**config.mk**
```make
export PLATFORM = asap7
export DESIGN_NAME = mc_ctrl_unit
export DESIGN_NICKNAME = d
export VERILOG_FILES = /design/src/rtl/mc_ctrl_pkg.sv /design/src/rtl/mc_main_fsm.sv /design/src/rtl/mc_ctrl_unit.sv
export SDC_FILE = /design/constraint.sdc
export NUM_CORES = 1
export LEC_CHECK = 0
export BUFFER_PORTS_ARGS = -buffer_cell BUFx3_ASAP7_75t_R
export CAP_MARGIN = 20
export CORE_AREA = 3 3 8.5 8.7
export CORNER = BC
export CTS_CLUSTER_DIAMETER = 8
export CTS_CLUSTER_SIZE = 24
export DETAILED_ROUTE_END_ITERATION = 12
export DIE_AREA = 0 0 11.5 11.7
export PLACE_DENSITY = 0.68
export SLEW_MARGIN = 20
export SYNTH_ARGS = -nofsm -noshare
export SYNTH_HDL_FRONTEND = slang
export SYNTH_SLANG_ARGS = --single-unit
```
**constraint.sdc**
```tcl
# times in ps, capacitances in fF
create_clock -name clk -period 440 [get_ports clk]
set_input_delay 22 -clock clk [delete_from_list [all_inputs] [get_ports clk]]
set_output_delay 22 -clock clk [all_outputs]
set_load 2 [all_outputs]
```
**src/rtl/mc_ctrl_pkg.sv**
```systemverilog
// ----------------------------------------------------------------------------
// mc_ctrl_pkg
// Purpose : Shared types and encodings for the multicycle ARM control unit:
//           FSM state enum, ALUControl codes, cmd/Op field encodings and the
//           Moore output bundle (with the FETCH values used out of reset).
// Ports   : none (package)
// ----------------------------------------------------------------------------
package mc_ctrl_pkg;

    typedef enum logic [3:0] {
        S_FETCH,
        S_DECODE,
        S_MEMADR,
        S_MEMREAD,
        S_MEMWB,
        S_MEMWRITE,
        S_EXECUTER,
        S_EXECUTEI,
        S_ALUWB,
        S_BRANCH,
        S_MULEX
    } state_t;

    // ALUControl codes (zero-extended to ALUCTRL_W at the top level)
    localparam logic [2:0] ALU_ADD = 3'b000;
    localparam logic [2:0] ALU_SUB = 3'b001;
    localparam logic [2:0] ALU_AND = 3'b010;
    localparam logic [2:0] ALU_ORR = 3'b011;
    localparam logic [2:0] ALU_EOR = 3'b100;
    localparam logic [2:0] ALU_MUL = 3'b101;

    // Data-processing cmd field, Funct[4:1]
    localparam logic [3:0] CMD_AND = 4'b0000;
    localparam logic [3:0] CMD_EOR = 4'b0001;
    localparam logic [3:0] CMD_SUB = 4'b0010;
    localparam logic [3:0] CMD_ADD = 4'b0100;
    localparam logic [3:0] CMD_TST = 4'b1000;
    localparam logic [3:0] CMD_CMP = 4'b1010;
    localparam logic [3:0] CMD_CMN = 4'b1011;
    localparam logic [3:0] CMD_ORR = 4'b1100;

    // Op field, Instr[27:26]
    localparam logic [1:0] OP_DP  = 2'b00;
    localparam logic [1:0] OP_MEM = 2'b01;
    localparam logic [1:0] OP_BR  = 2'b10;
    localparam logic [1:0] OP_UND = 2'b11;

    localparam logic [3:0] MUL_INSTR74 = 4'b1001;

    // Moore outputs of the main FSM
    typedef struct packed {
        logic       irWrite;
        logic       nextPc;
        logic       adrSrc;
        logic [1:0] resultSrc;
        logic [1:0] aluSrcA;
        logic [1:0] aluSrcB;
        logic       regW;
        logic       memW;
        logic       branch;
        logic       aluOp;
        logic       busy;
    } fsm_out_t;

    // FETCH: load IR, PC <= PC+4 computed by the ALU (PC + const 4)
    localparam fsm_out_t FETCH_OUTPUTS = '{
        irWrite:   1'b1,
        nextPc:    1'b1,
        adrSrc:    1'b0,
        resultSrc: 2'b10,
        aluSrcA:   2'b01,
        aluSrcB:   2'b10,
        regW:      1'b0,
        memW:      1'b0,
        branch:    1'b0,
        aluOp:     1'b0,
        busy:      1'b0
    };

endpackage

```
**src/rtl/mc_main_fsm.sv**
```systemverilog
// ----------------------------------------------------------------------------
// mc_main_fsm
// Purpose : Main multicycle state machine: state register, MUL latency
//           counter and the Moore control outputs of each state.
// Ports   : i_clk, i_rst        clock, async active-high reset
//           i_op                Instr[27:26]
//           i_immFlag           Funct[5] (I bit), picks EXECUTEI
//           i_loadFlag          Funct[0] (L bit), LDR vs STR
//           i_isMul             MUL decoded (already gated by MUL_EN)
//           i_noWb              suppress RegW in ALUWB (CMP/TST/CMN/unlisted)
//           o_ctrl              Moore output bundle
// ----------------------------------------------------------------------------
module mc_main_fsm
    import mc_ctrl_pkg::*;
#(
    parameter int MUL_LAT = 4
) (
    input  logic       i_clk,
    input  logic       i_rst,
    input  logic [1:0] i_op,
    input  logic       i_immFlag,
    input  logic       i_loadFlag,
    input  logic       i_isMul,
    input  logic       i_noWb,
    output fsm_out_t   o_ctrl
);

    // Reload value: the counter hits zero in the last MULEX cycle
    localparam logic [3:0] LAT_RELOAD = 4'(MUL_LAT - 1);

    state_t     r_state;
    state_t     w_nextState;
    logic [3:0] r_mulCnt;
    logic [3:0] w_nextCnt;

    // State and MUL counter registers; reset restarts the instruction at FETCH
    always_ff @(posedge i_clk or posedge i_rst) begin
        if (i_rst) begin
            r_state  <= S_FETCH;
            r_mulCnt <= 4'd0;
        end else begin
            r_state  <= w_nextState;
            r_mulCnt <= w_nextCnt;
        end
    end

    // Next-state logic; the MUL counter reloads on entry to MULEX and counts down
    always_comb begin
        w_nextState = S_FETCH;
        w_nextCnt   = r_mulCnt;
        case (r_state)
            S_FETCH: w_nextState = S_DECODE;
            S_DECODE: begin
                case (i_op)
                    OP_MEM: w_nextState = S_MEMADR;
                    OP_BR:  w_nextState = S_BRANCH;
                    OP_DP: begin
                        if (i_isMul) begin
                            w_nextState = S_MULEX;
                            w_nextCnt   = LAT_RELOAD;
                        end else if (i_immFlag) begin
                            w_nextState = S_EXECUTEI;
                        end else begin
                            w_nextState = S_EXECUTER;
                        end
                    end
                    default: w_nextState = S_FETCH;
                endcase
            end
            S_MEMADR:   w_nextState = i_loadFlag ? S_MEMREAD : S_MEMWRITE;
            S_MEMREAD:  w_nextState = S_MEMWB;
            S_EXECUTER: w_nextState = S_ALUWB;
            S_EXECUTEI: w_nextState = S_ALUWB;
            S_MULEX: begin
                if (r_mulCnt == 4'd0) begin
                    w_nextState = S_ALUWB;
                end else begin
                    w_nextState = S_MULEX;
                    w_nextCnt   = r_mulCnt - 4'd1;
                end
            end
            default: w_nextState = S_FETCH;
        endcase
    end

    // Moore outputs; everything not named in a state stays zero
    always_comb begin
        o_ctrl = '0;
        case (r_state)
            S_FETCH: o_ctrl = FETCH_OUTPUTS;
            S_DECODE: begin
                o_ctrl.resultSrc = 2'b10;
                o_ctrl.aluSrcA   = 2'b01;
                o_ctrl.aluSrcB   = 2'b10;
            end
            S_MEMADR:  o_ctrl.aluSrcB = 2'b01;
            S_MEMREAD: o_ctrl.adrSrc  = 1'b1;
            S_MEMWRITE: begin
                o_ctrl.adrSrc = 1'b1;
                o_ctrl.memW   = 1'b1;
            end
            S_MEMWB: begin
                o_ctrl.resultSrc = 2'b01;
                o_ctrl.regW      = 1'b1;
            end
            S_EXECUTER: o_ctrl.aluOp = 1'b1;
            S_EXECUTEI: begin
                o_ctrl.aluSrcB = 2'b01;
                o_ctrl.aluOp   = 1'b1;
            end
            S_ALUWB: o_ctrl.regW = !i_noWb;
            S_BRANCH: begin
                o_ctrl.aluSrcA   = 2'b10;
                o_ctrl.aluSrcB   = 2'b01;
                o_ctrl.resultSrc = 2'b10;
                o_ctrl.branch    = 1'b1;
            end
            S_MULEX: begin
                o_ctrl.aluOp = 1'b1;
                o_ctrl.busy  = 1'b1;
            end
            default: o_ctrl = FETCH_OUTPUTS;
        endcase
    end

endmodule

```
**src/rtl/mc_ctrl_unit.sv**
```systemverilog
// ----------------------------------------------------------------------------
// mc_ctrl_unit
// Purpose : Control unit of the multicycle ARM core: main FSM plus ALU
//           decoder, PC logic and instruction decoder.
// Ports   : clk, reset            clock, async active-high reset
//           Op, Funct, Rd, Instr74 instruction register fields
//           FlagW                 [1] NZ write, [0] CV write
//           PCS, NextPC, RegW, MemW  to condlogic
//           IRWrite, AdrSrc, ResultSrc, ALUSrcA, ALUSrcB, ImmSrc, RegSrc,
//           ALUControl            datapath mux/ALU controls
//           Busy                  high while the multiplier runs
// ----------------------------------------------------------------------------
module mc_ctrl_unit
    import mc_ctrl_pkg::*;
#(
    parameter int ALUCTRL_W = 3,
    parameter int MUL_EN    = 1,
    parameter int MUL_LAT   = 4
) (
    input  logic                 clk,
    input  logic                 reset,
    input  logic [1:0]           Op,
    input  logic [5:0]           Funct,
    input  logic [3:0]           Rd,
    input  logic [3:0]           Instr74,
    output logic [1:0]           FlagW,
    output logic                 PCS,
    output logic                 NextPC,
    output logic                 RegW,
    output logic                 MemW,
    output logic                 IRWrite,
    output logic                 AdrSrc,
    output logic [1:0]           ResultSrc,
    output logic [1:0]           ALUSrcA,
    output logic [1:0]           ALUSrcB,
    output logic [1:0]           ImmSrc,
    output logic [1:0]           RegSrc,
    output logic [ALUCTRL_W-1:0] ALUControl,
    output logic                 Busy
);

    fsm_out_t   w_ctrl;
    logic       w_isMul;
    logic       w_noWb;
    logic [2:0] w_aluSel;
    logic [2:0] w_alu3;
    logic       w_noWrite;
    logic       w_arith;
    logic       w_listed;
    logic       w_sBit;

    assign w_isMul = (MUL_EN != 0) && (Op == OP_DP) && !Funct[5] && (Instr74 == MUL_INSTR74);

    // Compare/test ops and unknown cmds must not write the register file
    assign w_noWb = !w_isMul && (w_noWrite || !w_listed);

    mc_main_fsm #(
        .MUL_LAT(MUL_LAT)
    ) u_mainFsm (
        .i_clk     (clk),
        .i_rst     (reset),
        .i_op      (Op),
        .i_immFlag (Funct[5]),
        .i_loadFlag(Funct[0]),
        .i_isMul   (w_isMul),
        .i_noWb    (w_noWb),
        .o_ctrl    (w_ctrl)
    );

    // cmd decode: ALU operation, arithmetic (CV-affecting) and no-writeback classes
    always_comb begin
        w_aluSel  = ALU_ADD;
        w_noWrite = 1'b0;
        w_arith   = 1'b0;
        w_listed  = 1'b1;
        case (Funct[4:1])
            CMD_ADD: begin w_aluSel = ALU_ADD; w_arith = 1'b1; end
            CMD_SUB: begin w_aluSel = ALU_SUB; w_arith = 1'b1; end
            CMD_AND: w_aluSel = ALU_AND;
            CMD_ORR: w_aluSel = ALU_ORR;
            CMD_EOR: w_aluSel = ALU_EOR;
            CMD_CMP: begin w_aluSel = ALU_SUB; w_arith = 1'b1; w_noWrite = 1'b1; end
            CMD_TST: begin w_aluSel = ALU_AND; w_noWrite = 1'b1; end
            CMD_CMN: begin w_aluSel = ALU_ADD; w_arith = 1'b1; w_noWrite = 1'b1; end
            default: w_listed = 1'b0;
        endcase
    end

    assign w_sBit = Funct[0] | w_noWrite;

    // ALU control and flag writes only in the cycle that produces ALUResult
    always_comb begin
        w_alu3 = ALU_ADD;
        FlagW  = 2'b00;
        if (w_ctrl.aluOp) begin
            if (w_isMul) begin
                w_alu3 = ALU_MUL;
                FlagW  = {Funct[0], 1'b0};
            end else if (w_listed) begin
                w_alu3 = w_aluSel;
                FlagW  = {w_sBit, w_sBit & w_arith};
            end
        end
    end

    assign ALUControl = ALUCTRL_W'(w_alu3);
    assign IRWrite    = w_ctrl.irWrite;
    assign NextPC     = w_ctrl.nextPc;
    assign AdrSrc     = w_ctrl.adrSrc;
    assign ResultSrc  = w_ctrl.resultSrc;
    assign ALUSrcA    = w_ctrl.aluSrcA;
    assign ALUSrcB    = w_ctrl.aluSrcB;
    assign RegW       = w_ctrl.regW;
    assign MemW       = w_ctrl.memW;
    assign Busy       = w_ctrl.busy;
    assign PCS        = w_ctrl.branch | ((Rd == 4'hF) & w_ctrl.regW);
    assign ImmSrc     = Op;
    assign RegSrc     = {Op == OP_MEM, Op == OP_BR};

endmodule

```
==> metrics.txt, run 1 <==
leakage power=10.0 nW; register area share after synthesis=23.7%; Area growth syn-to-layout=31.9%; largest area contributor in the netlist=DFFASRHQNx1; die width=11.5 um; GRT Overall Usage=3.02%; Worst Hold Class=in -> async; Worst EP arrival=200 ps; Ant. Diodes=0; reg2reg path depth=4; drt drc=0; post-layout min period=222 ps; Mapped Area=12.8 sq um; clk root buf=BUFx2; syn avg cell area=0.110 sq um; share of flip-flops with an asynchronous set or reset after synthesis=100%; number of max-cap violations=0; Clock Latency Late Sink=28 ps; DR WL/cell=1.80 um; max-slew violation count=0; clk buf depth=2; Top FF cell, synth=DFFASRHQNx1; CP required=418 ps; hold_buf cts=0; cell area power density=12,100 nW/um^2; placed insts=190; Clock Skew=1.29 ps; CP Capture Type=output port; die height=11.7 um; Max Fclk=4500 MHz; post-synth cell types=28; final worst path period share=50.5%; DIE AREA=135 sq um; hpwl dp=307 um; first-pass GRT wire length=519 um; Syn Inst Count=116; I/O pins=40; Routed Antenna Nets=0; VDD IR max=4.86 mV; Worst-path clk slew=10 ps; Worst-Margin Slew=67.5 ps; post-synthesis register bit count=8; Post-synth top cells=INVx1 (19), AND2x2 (10), AND3x1 (9); dpl ws=245 ps; most frequent cell after synthesis=INVx1; Setup TNS Final=0 ps; clk sinks=8; Max FO, Critical Path=12; GRT Residual Overflow=0; FP Rows=20; final-stage net count=173; Cell Count, Final, Fillers Out=193; Initial DRC Count=5; status=finished clean; Reg-to-Reg End=u_mainFsm.r_mulCnt[1]; Setup Fix Bufs, Post-CTS=0; largest net degree at the start of global routing=13; relative slew slack=78.9%; top cell type's share of synthesized area=23.7%; Via Count=1,149; final wirelength=347 um; Crit Path Category=reg -> out; Placer Congestion=0.474; Port-buffer cells=39; CTS tree=built; R2R setup slack=259 ps; r2r startpoint=u_mainFsm.r_state[0]; vias per cell=5.95; Hold Fails Final Rpt=0; Synth area leaders=DFFASRHQNx1 (24%), AND2x2 (6.8%), INVx1 (6.5%); unrepaired setup endpoints after global routing=no; drt pass-1 iters=3; number of CTS-inserted buffers=3; post-CTS sizing=0; Warnings, synthesis=1; core area=29.5 sq um; vias in the first global route=1,030; initial cell density of the core=43.5%; share of layout cells above drive strength 1=43.8%; final setup violation count=0; Setup crit start kind=register; H-tree levels=1; final worst slack=218 ps
layer usage:
| layer | global-route usage [%] | part of all wire (%) | routed length (um) |
|---|---|---|---|
| M7 | 0 | 0 | 0 |
| M6 | 0 | 0 | 0 |
| M5 | 1.94 | 9.5 | 33 |
| M4 | 2.76 | 17 | 60 |
| M3 | 5.33 | 41 | 142 |
| M2 | 5.03 | 32 | 110 |
final cells by class:
class	instances	area (sq um)
clock buffers	3	0.219
inverters	19	0.831
multi-input cells	76	7.87
repair buffers	39	3.41
well taps	40	1.17
tie cells	8	0.350
fillers	186	12.6
flip-flops and latches	8	3.03
how the worst max path moves through the flow:
stage,start,endpoint,slack [ps],cells after the start
2_1_floorplan,u_mainFsm.r_state[3],NextPC,275,6
4_1_cts,u_mainFsm.r_state[0],PCS,217,5
3_5_place_dp,Op[0],FlagW[1],245,6
6_report,u_mainFsm.r_state[0],PCS,218,5
3_3_place_gp,Op[0],FlagW[1],247,6
5_1_grt,u_mainFsm.r_state[0],PCS,208,5
where the power goes:
part	switching (mW)	internal, mW
sequential	0.0207	0.0356
combinational	0.0624	0.0682
clock	0.00868	0.00909
total	0.0918	0.113
per-stage QoR:
step | utilization (%) | hold slack (ps) | cell area [sq um] | power, mW
after floorplan | - | 19.3 | 13.1 | 0.151
after global placement | 56.6 | 30.9 | 16.7 | 0.189
after detailed placement | 56.6 | 30.3 | 16.7 | 0.190
after CTS | 57.3 | 2.21 | 16.9 | 0.208
after global routing | 57.3 | 2.07 | 16.9 | 0.215
final | 57.3 | 2.56 | 16.9 | 0.205
critical path, cell delays in order, from the launching register on:
cell and delay (ps):
DFFASRHQNx1 67, INVx1 24, AND2x2 24, AND2x2 18, AO221x1 22, BUFx3 14
cell families (layout without fill, tap and decap cells):
family	Yosys count	in the layout	synth area share [%]
simple gates	42	42	30.4
other cells	1	8	0.342
flops	8	8	23.7
buf+inv	31	61	14.5
xor+xnor	2	2	2.51
compound gates	32	32	28.6
state kept, by name, summed over array words and instances, names as in the netlist:
| register | cells |
|---|---|
| u_mainFsm.r_state | 4 |
| u_mainFsm.r_mulCnt | 4 |
cell usage in the layout, fill, tap and decap left out, drive strengths merged:
cell type and n:
AND2 10, OAI21 3, XNOR2 1, OA22 1, OR3 2, BUF 42, INV 19, DFFASRHQN 8
OR5 2, XOR2 1, NAND2 5, OA21 7, OA211 2, TIEHI 8, AOI21 5, AO21 7
AOI211 3, OR4 3, AO32 3, AO221 1, NOR2 2, AND3 9, OR2 2, AND4 7
(Power assumes the default switching activity.)
==> run 2: changes to the inputs <==
--- a/config.mk
+++ b/config.mk
@@ -5,6 +5,7 @@
 export SDC_FILE = /design/constraint.sdc
 export NUM_CORES = 1
 export LEC_CHECK = 0
+export ABC_AREA = 1
 export BUFFER_PORTS_ARGS = -buffer_cell BUFx3_ASAP7_75t_R
 export CAP_MARGIN = 20
 export CORE_AREA = 3 3 8.5 8.7
@@ -13,7 +14,7 @@
 export CTS_CLUSTER_SIZE = 24
 export DETAILED_ROUTE_END_ITERATION = 12
 export DIE_AREA = 0 0 11.5 11.7
-export PLACE_DENSITY = 0.68
+export PLACE_DENSITY = 0.71
 export SLEW_MARGIN = 20
 export SYNTH_ARGS = -nofsm -noshare
 export SYNTH_HDL_FRONTEND = slang
==> constraint.sdc (replaced) <==
# times in ps, capacitances in fF
create_clock -name clk -period 180 [get_ports clk]
set_input_delay 9 -clock clk [delete_from_list [all_inputs] [get_ports clk]]
set_output_delay 9 -clock clk [all_outputs]
set_load 2 [all_outputs]
==> run 2 against run 1 <==
Against the previous run:
- the run now ends with negative setup slack unresolved
- non-clock buffer count is 19 higher
- sequential cell count unchanged
- clock power increased by 150%
==> metrics.txt, run 2 <==
Port-buffer cells=39; leakage power=12.6 nW; Seq pwr share=19.7%; Worst Hold Class=in -> async; R2R setup slack=2 ps; fillers=167; H-tree levels=1; Combinational Power Share=73.4%; Worst-path clk slew=11 ps; drt drc=0; area of the multi-input gates=8.27 sq um; drt pass-1 iters=2; vias in the first global route=1,211; reg2reg path depth=8; slowest CP cell=DFFASRHQNx1; Max Fclk=5250 MHz; clk root buf=BUFx2; Warnings, synthesis=1; post-synthesis register bit count=8; final wirelength=372 um; hpwl dp=332 um; Worst EP arrival=182 ps; most common cell after layout, fill and taps aside=BUFx3; number of CTS-inserted buffers=3; final worst path period share=106%; unrepaired setup endpoints after global routing=yes; Seq. cell area=3.03 sq um; CP Capture Type=output port; final setup violation count=13; largest area contributor in the netlist=DFFASRHQNx1; first-pass GRT wire length=586 um; crit-path max cell delay=49 ps; Post-synth top cells=INVx1 (18), NAND2x1 (18), AND3x1 (11); I/O pins=40; syn avg cell area=0.109 sq um; Ant. Diodes=0; clk sinks=8; status=finished, violations left; FP Rows=20; Placer Congestion=0.465; Syn Inst Count=118; switching portion of total power=42.2%; vias per cell=5.36; number of max-cap violations=0; cell area power density=33,100 nW/um^2; die height=11.7 um; failing checks=negative setup slack; Int Power=0.371 mW; post-synth cell types=29; Worst-Margin Slew=52.3 ps; Area growth syn-to-layout=51.3%; Post-DP Area=18.0 sq um; Clk pwr share=6.9%; relative slew slack=83.7%; dpl ws=8.21 ps; Setup crit start kind=register; GRT Residual Overflow=0; CTS tree=built; Via Count=1,184; Mapped Area=12.8 sq um; Synth area leaders=DFFASRHQNx1 (24%), NAND2x1 (12%), AND3x1 (7.5%); CP Cell Sequence=INVx1 > BUFx3 > OR4x2 > AOI21x1 > OAI21x1 > NAND2x1 > BUFx3; fin area=19.4 sq um; Crit Path Category=reg -> out; core area=29.5 sq um; initial cell density of the core=43.6%; Initial DRC Count=2; DIE AREA=135 sq um; max-slew violation count=0; Clock Latency Late Sink=27 ps; Clock Skew=1.32 ps; Min Hold Slack=2.03 ps; Top FF cell, synth=DFFASRHQNx1; DR WL/cell=1.68 um; largest net degree at the start of global routing=9; most frequent cells in the layout=BUFx3 (51), NAND2x1 (18), INVx1 (16), AND3x1 (11), NOR2x1 (9); post-layout min period=191 ps; Final Power=0.642 mW; Max FO, Critical Path=4; top cell type's share of synthesized area=23.6%; CP required=171 ps; final-stage net count=201; share of layout cells above drive strength 1=47.0%; r2r startpoint=u_mainFsm.r_state[1]; GRT Overall Usage=3.37%; Most common cell on crit path=BUFx3; top flop regs=u_mainFsm.r_mulCnt x4, u_mainFsm.r_state x4; Hold Fails Final Rpt=0; final worst slack=-10.7 ps; Reg-to-Reg End=u_mainFsm.r_mulCnt[0]; share of flip-flops with an asynchronous set or reset after synthesis=100%; Net Sw Power=0.271 mW; clk buf depth=2; die width=11.5 um; Routed Antenna Nets=0; VDD IR max=17.5 mV; register area share after synthesis=23.6%
run 2: timing repair:
action | in CTS | in global routing
setup buffers | 9 | 1
hold buffers | 3 | 0
pin swaps | 8 | 2
endpoints found under the setup margin | 11 | 16
endpoints found under the hold margin | 9 | 0
gates resized for setup | 5 | 2
run 2: worst max-delay path, delay by kind of cell (launching register included):
family          cells  cell delay [ps]
buf+inv             3               44
compound gates      2               22
simple gates        2               38
flops               1               49
run 2: logic make-up after synthesis:
group	synth area share, %
other	0.341
AND/OR/NAND/NOR	38.5
XOR/XNOR	2.50
flip-flops	23.6
AO/OA/AOI/OAI	23.4
buffers and inverters	11.7
run 2: layout make-up:
cell class / instances / area share (%)
clock buffers: 3 / 1.13
repair buffers: 58 / 26.9
multi-input cells: 81 / 42.5
well taps: 40 / 6.00
inverters: 23 / 6.00
flip-flops and latches: 8 / 15.6
tie cells: 8 / 1.80
run 2: power groups by stage:
stage	sequential (mW)	combinational (mW)	clock, mW
final	0.126	0.472	0.0442
after global routing	0.128	0.495	0.0471
after CTS	0.126	0.466	0.0440
after detailed placement	0.129	0.410	0
after global placement	0.128	0.407	0
after floorplan	0.134	0.264	0
run 2: per-stage QoR:
stage,TNS (ps),instances,util [%]
finish,-78.8,221,66.0
CTS,-67.0,221,65.7
global route,-153,221,66.0
floorplan,0,125,-
detailed placement,0,206,61.0
global placement,0,206,61.0
run 2: layer usage:
| metal | vias to the layer above | global-route usage [%] | wire [um] |
|---|---|---|---|
| M3 | 67 | 6.36 | 164 |
| M7 | - | 0 | 0 |
| M5 | 0 | 2.36 | 40 |
| M2 | 599 | 6.06 | 121 |
| M4 | 23 | 1.89 | 45 |
| M6 | 0 | 0 | 0 |
| M1 | 495 | - | - |
run 2: worst max path at each step:
stage / startpoint / end / depth (start not counted)
5_1_grt: u_mainFsm.r_state[0] / ALUControl[2] / 7
2_1_floorplan: u_mainFsm.r_state[0] / u_mainFsm.r_mulCnt[0] / 7
3_5_place_dp: u_mainFsm.r_state[0] / u_mainFsm.r_mulCnt[0] / 7
4_1_cts: u_mainFsm.r_state[1] / PCS / 7
6_report: u_mainFsm.r_state[1] / PCS / 7
3_3_place_gp: u_mainFsm.r_state[0] / u_mainFsm.r_mulCnt[0] / 7
